<file path="config.mk">
export PLATFORM = ihp-sg13g2
export DESIGN_NAME = sprite_mem_arbiter
export DESIGN_NICKNAME = d
export VERILOG_FILES = /design/src/rtl/sprite_mem_arbiter_pkg.sv /design/src/rtl/sprite_mem_arbiter_rr_arb2.sv /design/src/rtl/sprite_mem_arbiter.sv
export SDC_FILE = /design/constraint.sdc
export NUM_CORES = 1
export LEC_CHECK = 0
export ABC_AREA = 1
export ABC_CLOCK_PERIOD_IN_PS = 900
export BUFFER_PORTS_ARGS = -buffer_cell sg13g2_buf_2
export CAP_MARGIN = 20
export CORE_MARGIN = 25
export CORE_UTILIZATION = 43
export CTS_CLUSTER_SIZE = 6
export DETAILED_ROUTE_END_ITERATION = 10
export GPL_TIMING_DRIVEN = 0
export PLACE_DENSITY = 0.74
export SLEW_MARGIN = 20
export SYNTH_ARGS = -nofsm -noshare
export SYNTH_HDL_FRONTEND = slang
export SYNTH_SLANG_ARGS = --single-unit
</file>
<file path="constraint.sdc">
create_clock -name Clk -period 0.9 [get_ports Clk]
set_input_delay 0.135 -clock Clk [delete_from_list [all_inputs] [get_ports Clk]]
set_output_delay 0.135 -clock Clk [all_outputs]
set_load 0.005 [all_outputs]
</file>
<file path="src/rtl/sprite_mem_arbiter_pkg.sv">
// rtl/sprite_mem_arbiter_pkg.sv - shared types and widths for the sprite memory arbiter
package sprite_mem_arbiter_pkg;

    localparam int ADDR_W   = 8;
    localparam int DATA_W   = 8;
    localparam int MAXLEN_W = 4;

    typedef enum logic {
        IDLE,
        BURST
    } state_t;

    // Two-requester one-hot select to requester index.
    function automatic logic oh2_to_idx(input logic [1:0] oh);
        return oh[1];
    endfunction

endpackage

</file>
<file path="src/rtl/sprite_mem_arbiter_rr_arb2.sv">
// rtl/sprite_mem_arbiter_rr_arb2.sv - two-way round-robin selector, favours the requester not granted last
module rr_arb2 (
    input  logic [1:0] req,
    input  logic       last,
    output logic [1:0] sel
);

    always_comb begin
        sel = 2'b00;
        if (last) begin
            if (req[0])      sel = 2'b01;
            else if (req[1]) sel = 2'b10;
        end else begin
            if (req[1])      sel = 2'b10;
            else if (req[0]) sel = 2'b01;
        end
    end

endmodule

</file>
<file path="src/rtl/sprite_mem_arbiter.sv">
// rtl/sprite_mem_arbiter.sv - burst read arbiter for the sprite/palette memory, two requesters
module sprite_mem_arbiter
    import sprite_mem_arbiter_pkg::*;
#(
    parameter int NREQ     = 2,
    parameter int MAXLEN_W = sprite_mem_arbiter_pkg::MAXLEN_W
) (
    input  logic                Clk,
    input  logic                Reset,
    input  logic [NREQ-1:0]     req,
    input  logic [ADDR_W-1:0]   base0,
    input  logic [ADDR_W-1:0]   base1,
    input  logic [MAXLEN_W-1:0] len0,
    input  logic [MAXLEN_W-1:0] len1,
    output logic [NREQ-1:0]     gnt,
    output logic [ADDR_W-1:0]   mem_addr,
    input  logic [DATA_W-1:0]   mem_data,
    output logic [NREQ-1:0]     rd_valid,
    output logic [DATA_W-1:0]   rd_data,
    output logic                rd_last,
    output logic                busy
);

    state_t                state_q, state_d;
    logic [NREQ-1:0]       gnt_q, gnt_d;
    logic [ADDR_W-1:0]     mem_addr_q, mem_addr_d;
    logic [MAXLEN_W-1:0]   cnt_q, cnt_d;
    logic                  owner_q, owner_d;
    logic                  last_q, last_d;
    logic [NREQ-1:0]       rd_valid_q, rd_valid_d;
    logic                  rd_last_q, rd_last_d;
    logic                  busy_q, busy_d;
    logic [1:0]            sel;
    logic                  issue;

    rr_arb2 u_rr_arb2 (
        .req  (req),
        .last (last_q),
        .sel  (sel)
    );

    // Every BURST cycle presents one address; its data returns one cycle later.
    assign issue = (state_q == BURST);

    always_comb begin
        state_d    = state_q;
        gnt_d      = '0;
        mem_addr_d = mem_addr_q;
        cnt_d      = cnt_q;
        owner_d    = owner_q;
        last_d     = last_q;
        rd_valid_d = '0;
        rd_last_d  = 1'b0;

        if (issue) begin
            rd_valid_d[owner_q] = 1'b1;
            rd_last_d           = (cnt_q == '0);
        end

        case (state_q)
            IDLE: begin
                if (sel != 2'b00) begin
                    state_d    = BURST;
                    gnt_d      = sel;
                    owner_d    = oh2_to_idx(sel);
                    last_d     = oh2_to_idx(sel);
                    mem_addr_d = sel[1] ? base1 : base0;
                    cnt_d      = sel[1] ? len1 : len0;
                end
            end
            BURST: begin
                if (cnt_q == '0) begin
                    state_d = IDLE;
                end else begin
                    mem_addr_d = mem_addr_q + ADDR_W'(1);
                    cnt_d      = cnt_q - MAXLEN_W'(1);
                end
            end
            default: state_d = IDLE;
        endcase

        busy_d = (state_d == BURST) || issue;
    end

    // Reset also drops the delayed issue flag, so an in-flight word never reports.
    always_ff @(posedge Clk or posedge Reset) begin
        if (Reset) begin
            state_q    <= IDLE;
            gnt_q      <= '0;
            mem_addr_q <= '0;
            cnt_q      <= '0;
            owner_q    <= 1'b0;
            last_q     <= 1'b1;
            rd_valid_q <= '0;
            rd_last_q  <= 1'b0;
            busy_q     <= 1'b0;
        end else begin
            state_q    <= state_d;
            gnt_q      <= gnt_d;
            mem_addr_q <= mem_addr_d;
            cnt_q      <= cnt_d;
            owner_q    <= owner_d;
            last_q     <= last_d;
            rd_valid_q <= rd_valid_d;
            rd_last_q  <= rd_last_d;
            busy_q     <= busy_d;
        end
    end

    assign gnt      = gnt_q;
    assign mem_addr = mem_addr_q;
    assign rd_valid = rd_valid_q;
    assign rd_data  = mem_data;
    assign rd_last  = rd_last_q;
    assign busy     = busy_q;

endmodule
</file>
==> reports/qor.csv, run 1 <==
stage,metric,value,unit
status,status,"complete, but fails checks",
status,failing checks,setup timing,
cells_and_area,Area Growth Syn to Fin,45.53,%
routing,"antenna viol nets, final",0,
clock_tree,CTS tree,built,
logic_synthesis,Synth area leaders,"dfrbpq_1, inv_1, o21ai_1, nand2_1, a22oi_1",
clock_tree,clock buffer depth,2,
global_route,vias in the first global route,1279,
clock_tree,"Hold-fix buffers, CTS",0,
clock_tree,Sink Count,21,
power,Max VDD drop,0.01141,V
logic_synthesis,Seq cells post-synth,21,
logic_synthesis,Synth top cells by count,"inv_1, dfrbpq_1, nand2_1, o21ai_1, a22oi_1",
setup_path,Worst path max stage delay,0.20,ns
sta,worst-margin pin slew,0.2447,ns
global_route,initial antenna violation count,0,
setup_path,CP Data Required Time,0.97,ns
cells_and_area,Nets,279,
place,GP Congestion,0.5177,
place,placed inst area,2618,um^2
place,dpl hpwl,4569,um
floorplan,die width,120.1,um
sta,Worst Skew,0.009437,ns
setup_path,Crit. End Element,flop,
run,max_cap viols,0,
setup_path,critical path peak fanout,8,
setup_path,critical path's top delay family,simple AND/OR/NAND/NOR gates,
logic_synthesis,area share of the largest cell type after synthesis,48.72,%
sta,Final Hold Viols,0,
power,Design Power,4.413,mW
clock_tree,clock slew at reported path FFs,0.05,ns
cells_and_area,Storage cell area,1041,um^2
setup_path,nature of the critical path startpoint,flop,
setup_path,Worst path slowest cell,dfrbpq_2,
routing,vias,1354,
logic_synthesis,cell with the most instances after synthesis,inv_1,
global_route,GRT Residual Overflow,0,
sta,fin crit period,0.9924,ns
sta,fin crit share,110.3,%
logic_synthesis,count of different cell masters after synthesis,25,
routing,# DRC,0,
sta,RSZ-0062 raised after global routing,yes,
floorplan,Row Count,18,
logic_synthesis,Mean Syn Cell Area,14.08,um^2
logic_synthesis,Syn Nets,186,
clock_tree,CTS root buffer,buf_4,
sta,relative slew slack,90.24,%
logic_synthesis,Mapped Area,2112,um^2
logic_synthesis,leading area contributor after synthesis,dfrbpq_1,
place,I/O Buffers,49,
setup_path,CP arrival,1.07,ns
global_route,GRT Total Usage,5.967,%
place,pre-CTS setup slack,-0.3818,ns
logic_synthesis,"Primary FF master, synth",dfrbpq_1,
floorplan,overall die height,120.1,um
setup_path,CP Class,reg -> reg,
power,LEAKAGE,123.9,nW
floorplan,die area,14420,um^2
min_path,Min-Delay Path Class,in -> reg,
setup_path,CP cell instances,inv_4 > a21oi_2 > nor2_2 > nand2b_2 > nor2b_2 > buf_8 > buf_16 > nand3_1 > o21ai_1,
routing,WL final,6217,um
routing,via-per-instance ratio,5.549,
sta,fin worst setup slack,-0.09241,ns
sta,# setup viols final,12,
setup_path,Worst Path Buf+Inv,3,
global_route,largest net degree at the start of global routing,9,
clock_tree,CTS buffer count,5,
logic_synthesis,register area share after synthesis,48.72,%
cells_and_area,Post-Layout Inst Area,3074,um^2
cells_and_area,Final Util,64.90,%
cells_and_area,number of fill cells in the layout,257,
power,PwrDens,1436,nW/um^2
clock_tree,Worst-Skew Late Latency,0.20,ns
cells_and_area,number of diodes,0,
floorplan,core area,4736,um^2
floorplan,I/O pin count,58,
global_route,global-route wire length before repair,9014,um
routing,Detailed Routing Iterations Pass 1,4,
logic_synthesis,yosys warns,1,
sta,highest clock rate,1.008,GHz
floorplan,Tapcells,0,
sta,final max-slew violation count,0,
routing,WL per Instance,25.48,um
cells_and_area,multi-input logic area,802.0,um^2
routing,DR iter-0 viols,142,
clock_tree,H-tree levels,2,
cells_and_area,fraction of layout cells with a size suffix above 1,36.07,%
floorplan,effective utilization at floorplan,44.60,%
logic_synthesis,post-synthesis cell count,150,
sta,max-fanout violation count,0,
-- state kept, by name (all words and copies together) (netlist names) --
register / count
rd_last: 1
cnt_q: 4
rd_valid: 2
busy: 1
issue: 1
gnt: 2
last_q: 1
mem_addr: 8
owner_q: 1
-- metrics by stage --
stage               cells  setup TNS [ns]  hold WS [ns]
floorplan             150        -0.01230        0.2450
global placement      199          -1.543        0.2554
detailed placement    207          -3.788        0.2589
CTS                   238         -0.3518        0.1409
global route          244          -1.504        0.1392
finish                244         -0.6515        0.1422
-- cells by family (layout without fill, tap and decap cells) --
group                  Yosys count  in the layout  synth area share (%)
AO/OA/AOI/OAI                   37             37                 17.51
XOR/XNOR                         1              1                0.6874
buffers and inverters           46            140                 14.35
flip-flops                      21             21                 48.72
AND/OR/NAND/NOR                 45             45                 18.73
-- placed cells by master, fill, tap and decap left out, types with 2 or more instances in the layout --
master and count:
a21oi_1 6, a22oi_1 11, buf_1 38, buf_2 53, buf_4 6, buf_8 5, dfrbpq_1 14, dfrbpq_2 7
inv_1 33, inv_4 4, nand2_1 14, nand2_2 3, nand2b_1 3, nand2b_2 2, nand3_1 8, nor2_1 7
nor2_2 2, nor3_2 3, o21ai_1 17
-- power by group --
group | total, mW | internal [mW] | switching [mW]
logic | 1.90 | 0.947 | 0.957
registers | 2.06 | 1.88 | 0.185
clock network | 0.444 | 0.215 | 0.229
-- worst register-to-register path, stage delays in order (launching register included) --
cell	delay, ns
dfrbpq_2	0.20
inv_4	0.03
a21oi_2	0.09
nor2_2	0.06
nand2b_2	0.04
nor2b_2	0.15
buf_8	0.11
buf_16	0.07
nand3_1	0.07
o21ai_1	0.05
-- repair_timing --
action | 4_1_cts | 5_1_grt
endpoints found under the setup margin | 15 | 13
gates cloned | 0 | 0
pin swaps | 9 | 6
gates resized for setup | 28 | 3
hold endpoints to repair | 0 | 0
setup buffers | 23 | 7
-- area by class of cell --
cell class	instances	share of cell area (%)
buffer	12	4.191
clock buffer	5	2.361
clock inverter	3	0.5313
inverter	34	6.730
multi-input combinational	83	26.09
sequential	21	33.88
timing repair buffer	86	26.21
-- routing by layer --
layer   track usage, %  wire (um)
Metal4         0.03318        377
Metal5               0          0
Metal3           8.983       2522
Metal2           15.66       3317
-- final timing paths --
path | from | to | slack, ns | cells past startpoint
worst min register to register | owner_q$_DFFE_PP0P_ | rd_valid[0]$_DFF_PP0_ | 0.27 | 1
min in group asynchronous | Reset | mem_addr[5]$_DFFE_PP0P_ | 0.27 | 3
worst max-delay path | last_q$_DFFE_PP1P_ | cnt_q[0]$_DFFE_PP0P_ | -0.09 | 9
worst min-delay path | len1[2] | cnt_q[2]$_DFFE_PP0P_ | 0.14 | 3
worst max register to register | last_q$_DFFE_PP1P_ | cnt_q[0]$_DFFE_PP0P_ | -0.09 | 9
max in group asynchronous | Reset | gnt[0]$_DFF_PP0_ | 0.31 | 4
Power figures use the tool's default switching activity.
==> run 2: changes to the inputs <==
ABC_AREA = 0   (was 1)
CORE_MARGIN = 20   (was 25)
CORE_UTILIZATION = 44   (was 43)
SKIP_CTS_REPAIR_TIMING = 1   (was default)
==> reports/qor.csv, run 2 <==
stage,metric,value,unit,change
cells_and_area,number of fill cells in the layout,236,,-8.2%
logic_synthesis,leading area contributor after synthesis,dfrbpq_1,,
sta,fin crit period,1.028,ns,+0.03584 ns
sta,Worst Skew,0.009441,ns,+0.000003860 ns
sta,fin crit share,114.3,%,+4.0 points
routing,# DRC,0,,unchanged
global_route,global-route wire length before repair,8611,um,-4.5%
logic_synthesis,count of different cell masters after synthesis,28,,+12%
place,dpl hpwl,4614,um,+0.98%
logic_synthesis,register area share after synthesis,45.33,%,-3.4 points
status,failing checks,setup timing,,
setup_path,Crit. End Element,flop,,
floorplan,die width,111.8,um,-6.9%
power,Max VDD drop,0.01171,V,+2.6%
sta,fin worst setup slack,-0.1283,ns,-0.03584 ns
power,LEAKAGE,126.9,nW,+2.4%
cells_and_area,Storage cell area,1043,um^2,+0.17%
sta,final max-slew violation count,0,,unchanged
floorplan,core area,4866,um^2,+2.8%
global_route,vias in the first global route,1286,,+0.55%
floorplan,die area,12500,um^2,-13%
setup_path,FF-to-FF Start,cnt_q[1]$_DFFE_PP0P_,,
clock_tree,clock slew at reported path FFs,0.05,ns,about the same
min_path,hold path depth,3,,unchanged
sta,Final Hold Viols,0,,unchanged
floorplan,Tapcells,0,,unchanged
setup_path,r2r worst-path depth,7,,-2
setup_path,Worst Path Buf+Inv,3,,unchanged
setup_path,nature of the critical path startpoint,flop,,
place,I/O Buffers,49,,unchanged
cells_and_area,max reg flops,8,,unchanged
setup_path,CP Data Required Time,0.95,ns,-0.02 ns
logic_synthesis,Synth top cells by count,"dfrbpq_1, o21ai_1, inv_1",,
logic_synthesis,cell with the most instances after synthesis,dfrbpq_1,,
cells_and_area,number of diodes,0,,unchanged
logic_synthesis,Synth area leaders,"dfrbpq_1, o21ai_1, nand3b_1, a221oi_1, buf_1",,
routing,via-per-instance ratio,5.766,,+3.9%
cells_and_area,multi-input logic area,1045,um^2,+30%
routing,Detailed Routing Iterations Pass 1,4,,unchanged
clock_tree,H-tree levels,2,,unchanged
routing,"antenna viol nets, final",0,,unchanged
place,GP Congestion,0.5996,,+16%
routing,WL final,6136,um,-1.3%
sta,Min Hold Slack,0.1581,ns,+0.01587 ns
cells_and_area,fraction of layout cells with a size suffix above 1,37.45,%,+1.4 points
cells_and_area,most frequent cells in the layout,"buf_2, buf_1, o21ai_1",,
logic_synthesis,post-synthesis simple-gate area fraction,23.02,%,+4.3 points
logic_synthesis,Mapped Area,2270,um^2,+7.5%
logic_synthesis,Mean Syn Cell Area,15.44,um^2,+9.7%
setup_path,CP cell instances,nor4_2 > buf_2 > buf_8 > buf_16 > nor2_2 > xnor2_1 > a221oi_1,,
logic_synthesis,Syn Nets,183,,-1.6%
logic_synthesis,mux share of post-synthesis cell area,1.599,%,+1.6 points
power,PwrDens,1369,nW/um^2,-4.6%
clock_tree,Worst-Skew Late Latency,0.19,ns,about the same
sta,relative slew slack,89.85,%,-0.39 points
floorplan,effective utilization at floorplan,46.64,%,+2.0 points
logic_synthesis,post-synthesis cell count,147,,-2.0%
setup_path,Worst path max stage delay,0.20,ns,about the same
routing,DR iter-0 viols,62,,-56%
logic_synthesis,area share of the largest cell type after synthesis,45.33,%,-3.4 points
setup_path,critical path peak fanout,8,,unchanged
setup_path,reg2reg setup slack,-0.13,ns,-0.04 ns
routing,WL per Instance,26.11,um,+2.5%
min_path,Hold Path End,cnt_q[3]$_DFFE_PP0P_,,
global_route,largest net degree at the start of global routing,9,,unchanged
setup_path,Worst path slowest cell,dfrbpq_2,,
clock_tree,CTS root buffer,buf_4,,
clock_tree,CTS tree,built,,
sta,# setup viols final,11,,-1
min_path,Min-Delay Path Class,in -> reg,,
global_route,initial antenna violation count,0,,unchanged
routing,vias,1355,,+0.074%
sta,highest clock rate,0.9725,GHz,-3.5%
setup_path,CP Class,reg -> reg,,
logic_synthesis,xor/xnor share of the synthesized area,0.6395,%,-0.048 points
sta,worst-margin pin slew,0.2546,ns,+0.009866 ns
sta,RSZ-0062 raised after global routing,yes,,
logic_synthesis,"Primary FF master, synth",dfrbpq_1,,
cells_and_area,Area Growth Syn to Fin,44.04,%,
setup_path,CP arrival,1.08,ns,about the same
place,DP Cell Count,207,,unchanged
status,status,"complete, but fails checks",,
setup_path,critical path's top delay family,buffers and inverters,,
cells_and_area,"commonest non-fill, non-tap cell in the layout",buf_2,,
global_route,GRT Residual Overflow,0,,unchanged
setup_path,RR Endpoint,mem_addr[3]$_DFFE_PP0P_,,
floorplan,I/O pin count,58,,unchanged
global_route,GRT Total Usage,6.427,%,+0.46 points
logic_synthesis,main combinational cell family by area after synthesis,simple AND/OR/NAND/NOR gates,,
cells_and_area,Nets,270,,-3.2%
cells_and_area,Non-Filler Instances,235,,-3.7%
floorplan,Row Count,18,,unchanged
min_path,min-delay src,len1[3],,
clock_tree,Sink Count,21,,unchanged
logic_synthesis,yosys warns,1,,unchanged
clock_tree,CTS buffer count,5,,unchanged
sta,max-fanout violation count,0,,unchanged
floorplan,overall die height,111.8,um,-6.9%
clock_tree,clock buffer depth,2,,unchanged
logic_synthesis,Seq cells post-synth,21,,unchanged
run,max_cap viols,0,,unchanged
logic_synthesis,post-synthesis compound-gate area fraction,19.74,%,+2.2 points
run 2: cell types whose count changed in the layout (fill, tap and decap cells not counted), moves of 8 or more:
| cell | previous run | this run |
|---|---|---|
| and2_1 | 0 | 8 |
| nand3b_1 | 0 | 9 |
| a22oi_1 | 11 | 3 |
| inv_1 | 33 | 14 |
run 2: layer usage:
| metal | up-vias | global-route usage (%) | wire, um |
|---|---|---|---|
| Metal5 | - | 0 | 0 |
| Metal4 | 0 | 0 | 262 |
| Metal3 | 51 | 10.66 | 2896 |
| Metal2 | 598 | 15.70 | 2976 |
| Metal1 | 706 | - | - |
run 2: where the power goes:
group	internal, mW	total (mW)	switching (mW)
Clock	0.215	0.429	0.214
Combinational	1.08	1.99	0.912
Sequential	1.86	2.06	0.194
Total	3.16	4.48	1.32
run 2: layout make-up:
class | count | share of cell area [%]
sequential | 21 | 31.91
timing repair buffer | 80 | 24.64
multi-input combinational | 97 | 31.96
clock inverter | 3 | 0.4994
inverter | 12 | 2.164
buffer | 17 | 6.604
clock buffer | 5 | 2.220
run 2: through the flow:
step	worst slack [ns]	TNS (ns)	instance area, um^2	utilization [%]	power [mW]
6_report	-0.1283	-0.8301	3270	67.19	4.477
5_1_grt	-0.1654	-1.320	3270	67.19	4.714
4_1_cts	-0.3746	-3.873	2887	59.32	3.947
3_5_place_dp	-0.3559	-3.995	2798	57.49	3.525
3_3_place_gp	-0.1511	-1.096	2718	55.85	3.401
2_1_floorplan	-0.01615	-0.03110	2273	-	2.945
run 2: kinds of logic after synthesis:
family                 Yosys count
multiplexers                     2
XOR/XNOR                         1
AND/OR/NAND/NOR                 52
buffers and inverters           29
flip-flops                      21
AO/OA/AOI/OAI                   42
run 2: worst max-delay path by stage:
stage | to | startpoint | depth (start not counted)
after floorplan | mem_addr[6]$_DFFE_PP0P_ | mem_addr[1]$_DFFE_PP0P_ | 5
after global placement | mem_addr[7]$_DFFE_PP0P_ | req[1] | 5
after detailed placement | mem_addr[3]$_DFFE_PP0P_ | cnt_q[1]$_DFFE_PP0P_ | 6
after CTS | mem_addr[3]$_DFFE_PP0P_ | cnt_q[1]$_DFFE_PP0P_ | 6
after global routing | mem_addr[3]$_DFFE_PP0P_ | cnt_q[1]$_DFFE_PP0P_ | 7
final | mem_addr[3]$_DFFE_PP0P_ | cnt_q[1]$_DFFE_PP0P_ | 7
run 2: worst register-to-register path, delay by kind of cell (launching register included):
kind	cells	stage delay [ns]
xor gates and xnor gates	1	0.09
buffers and inverters	3	0.30
and+or+nand+nor	2	0.17
DFF	1	0.20
AOI/OAI and AO/OA	1	0.14
==> run 3: changes to the inputs <==
CORE_MARGIN = 18   (was 20)
CTS_CLUSTER_DIAMETER = 200   (was default)
==> reports/qor.csv, run 3 (same netlist as run 2, synthesis figures left out) <==
stage,metric,value,unit,change
status,status,"complete, but fails checks",,
status,failing checks,setup timing,,
place,GP Congestion,0.5620,,-6.3%
routing,Detailed Routing Iterations Pass 1,4,,unchanged
setup_path,RR Endpoint,mem_addr[7]$_DFFE_PP0P_,,
routing,Metal4 wire length,118,um,-55%
routing,WL final,6116,um,-0.33%
min_path,min-delay src,len1[3],,
cells_and_area,Nets,268,,-0.74%
setup_path,FF-to-FF Start,last_q$_DFFE_PP1P_,,
routing,DR iter-0 viols,105,,+69%
place,I/O Buffers,49,,unchanged
cells_and_area,number of diodes,0,,unchanged
setup_path,CP Class,reg -> reg,,
setup_path,nature of the critical path startpoint,flop,,
floorplan,effective utilization at floorplan,46.64,%,unchanged
setup_path,r2r worst-path depth,6,,-1
floorplan,die area,11630,um^2,-7.0%
sta,Final Hold Viols,0,,unchanged
clock_tree,H-tree levels,2,,unchanged
sta,final max-slew violation count,0,,unchanged
sta,relative slew slack,90.45,%,+0.60 points
cells_and_area,Post-Layout Inst Area,3173,um^2,-2.9%
routing,DRT Metal2 WL,3210,um,+7.9%
cells_and_area,most frequent cells in the layout,"buf_2, buf_1, o21ai_1",,
cells_and_area,Final Util,65.21,%,-2.0 points
sta,worst-margin pin slew,0.2396,ns,-0.01503 ns
routing,vias,1359,,+0.30%
routing,highest metal layer with signal wires,Metal4,,
global_route,largest net degree at the start of global routing,9,,unchanged
floorplan,core area,4866,um^2,unchanged
sta,Worst Skew,0.009924,ns,+0.0004828 ns
global_route,initial antenna violation count,0,,unchanged
clock_tree,CTS tree,built,,
clock_tree,Worst-Skew Late Latency,0.19,ns,about the same
routing,WL per Instance,26.25,um,+0.53%
floorplan,Tapcells,0,,unchanged
place,placed inst area,2798,um^2,unchanged
global_route,vias in the first global route,1311,,+1.9%
min_path,hold path depth,3,,unchanged
cells_and_area,max reg flops,8,,unchanged
global_route,GRT Total Usage,6.834,%,+0.41 points
sta,# setup viols final,11,,unchanged
routing,# DRC,0,,unchanged
min_path,Hold Path End,cnt_q[3]$_DFFE_PP0P_,,
setup_path,critical path peak fanout,6,,-2
cells_and_area,fraction of layout cells with a size suffix above 1,37.77,%,+0.32 points
routing,Metal3 WL post-DR,2787,um,-3.8%
sta,highest clock rate,0.9850,GHz,+1.3%
setup_path,reg2reg setup slack,-0.12,ns,about the same
clock_tree,clock buffer depth,2,,unchanged
floorplan,die width,107.8,um,-3.6%
clock_tree,CTS buffer count,5,,unchanged
place,dpl hpwl,4435,um,-3.9%
cells_and_area,Area Growth Syn to Fin,39.81,%,
setup_path,Crit. End Element,flop,,
routing,"antenna viol nets, final",0,,unchanged
min_path,Min-Delay Path Class,in -> reg,,
run,max_cap viols,0,,unchanged
cells_and_area,"commonest non-fill, non-tap cell in the layout",buf_2,,
floorplan,overall die height,107.8,um,-3.6%
sta,fin crit period,1.015,ns,-0.01303 ns
power,LEAKAGE,129.3,nW,+1.9%
setup_path,CP arrival,1.10,ns,+0.02 ns
sta,setup TNS,-0.7129,ns,+0.1172 ns
routing,via-per-instance ratio,5.833,,+1.2%
clock_tree,Sink Count,21,,unchanged
global_route,GRT Residual Overflow,0,,unchanged
global_route,global-route wire length before repair,8496,um,-1.3%
sta,fin crit share,112.8,%,-1.4 points
setup_path,CP Data Required Time,0.99,ns,+0.04 ns
clock_tree,clock slew at reported path FFs,0.05,ns,about the same
sta,fin worst setup slack,-0.1152,ns,+0.01303 ns
sta,max-fanout violation count,0,,unchanged
power,PwrDens,1367,nW/um^2,-0.16%
power,Max VDD drop,0.01044,V,-11%
sta,RSZ-0062 raised after global routing,yes,,
floorplan,Row Count,18,,unchanged
floorplan,I/O pin count,58,,unchanged
clock_tree,CTS root buffer,buf_4,,
run 3: cell types whose count changed in the layout (fill, tap and decap cells not counted), sizes merged:
cell,previous run,this run
buf,102,100
run 3: metal layers:
metal / up-vias / track usage (%)
Metal4: 0 / 0
Metal3: 30 / 11.44
Metal5: - / 0
Metal2: 627 / 16.48
Metal1: 702 / -
run 3: how the worst max path moves through the flow:
stage	cells past startpoint	slack, ns	end	startpoint
final	6	-0.12	mem_addr[7]$_DFFE_PP0P_	last_q$_DFFE_PP1P_
after global routing	7	-0.19	mem_addr[3]$_DFFE_PP0P_	cnt_q[0]$_DFFE_PP0P_
after CTS	6	-0.36	mem_addr[3]$_DFFE_PP0P_	cnt_q[3]$_DFFE_PP0P_
after detailed placement	6	-0.35	mem_addr[3]$_DFFE_PP0P_	cnt_q[1]$_DFFE_PP0P_
after global placement	5	-0.15	mem_addr[7]$_DFFE_PP0P_	req[1]
after floorplan	5	-0.02	mem_addr[6]$_DFFE_PP0P_	mem_addr[1]$_DFFE_PP0P_
run 3: layout make-up:
class / count / area, um^2
sequential: 21 / 1041
fill: 252 / 1693
timing repair buffer: 78 / 754.8
buffer: 17 / 177.8
clock buffer: 5 / 72.58
inverter: 12 / 68.95
clock inverter: 3 / 16.33
multi-input combinational: 97 / 1041
run 3: power by group:
part,internal (mW),switching [mW]
Clock,0.215,0.215
Combinational,0.967,0.887
Sequential,1.86,0.197
run 3: metrics by stage:
step | setup slack, ns | power, mW | std cells | hold WS, ns
4_1_cts | -0.3592 | 3.938 | 215 | 0.1431
3_3_place_gp | -0.1490 | 3.397 | 196 | 0.2505
2_1_floorplan | -0.01615 | 2.945 | 147 | 0.2392
3_5_place_dp | -0.3459 | 3.509 | 207 | 0.2529
5_1_grt | -0.1876 | 4.588 | 233 | 0.1506
6_report | -0.1152 | 4.338 | 233 | 0.1497
run 3: worst max-delay path, stage by stage (launching register included):
cell      delay (ns)
dfrbpq_2        0.20
nand2b_1        0.12
buf_2           0.11
buf_8           0.08
a221oi_1        0.20
o21ai_1         0.09
a21o_1          0.11
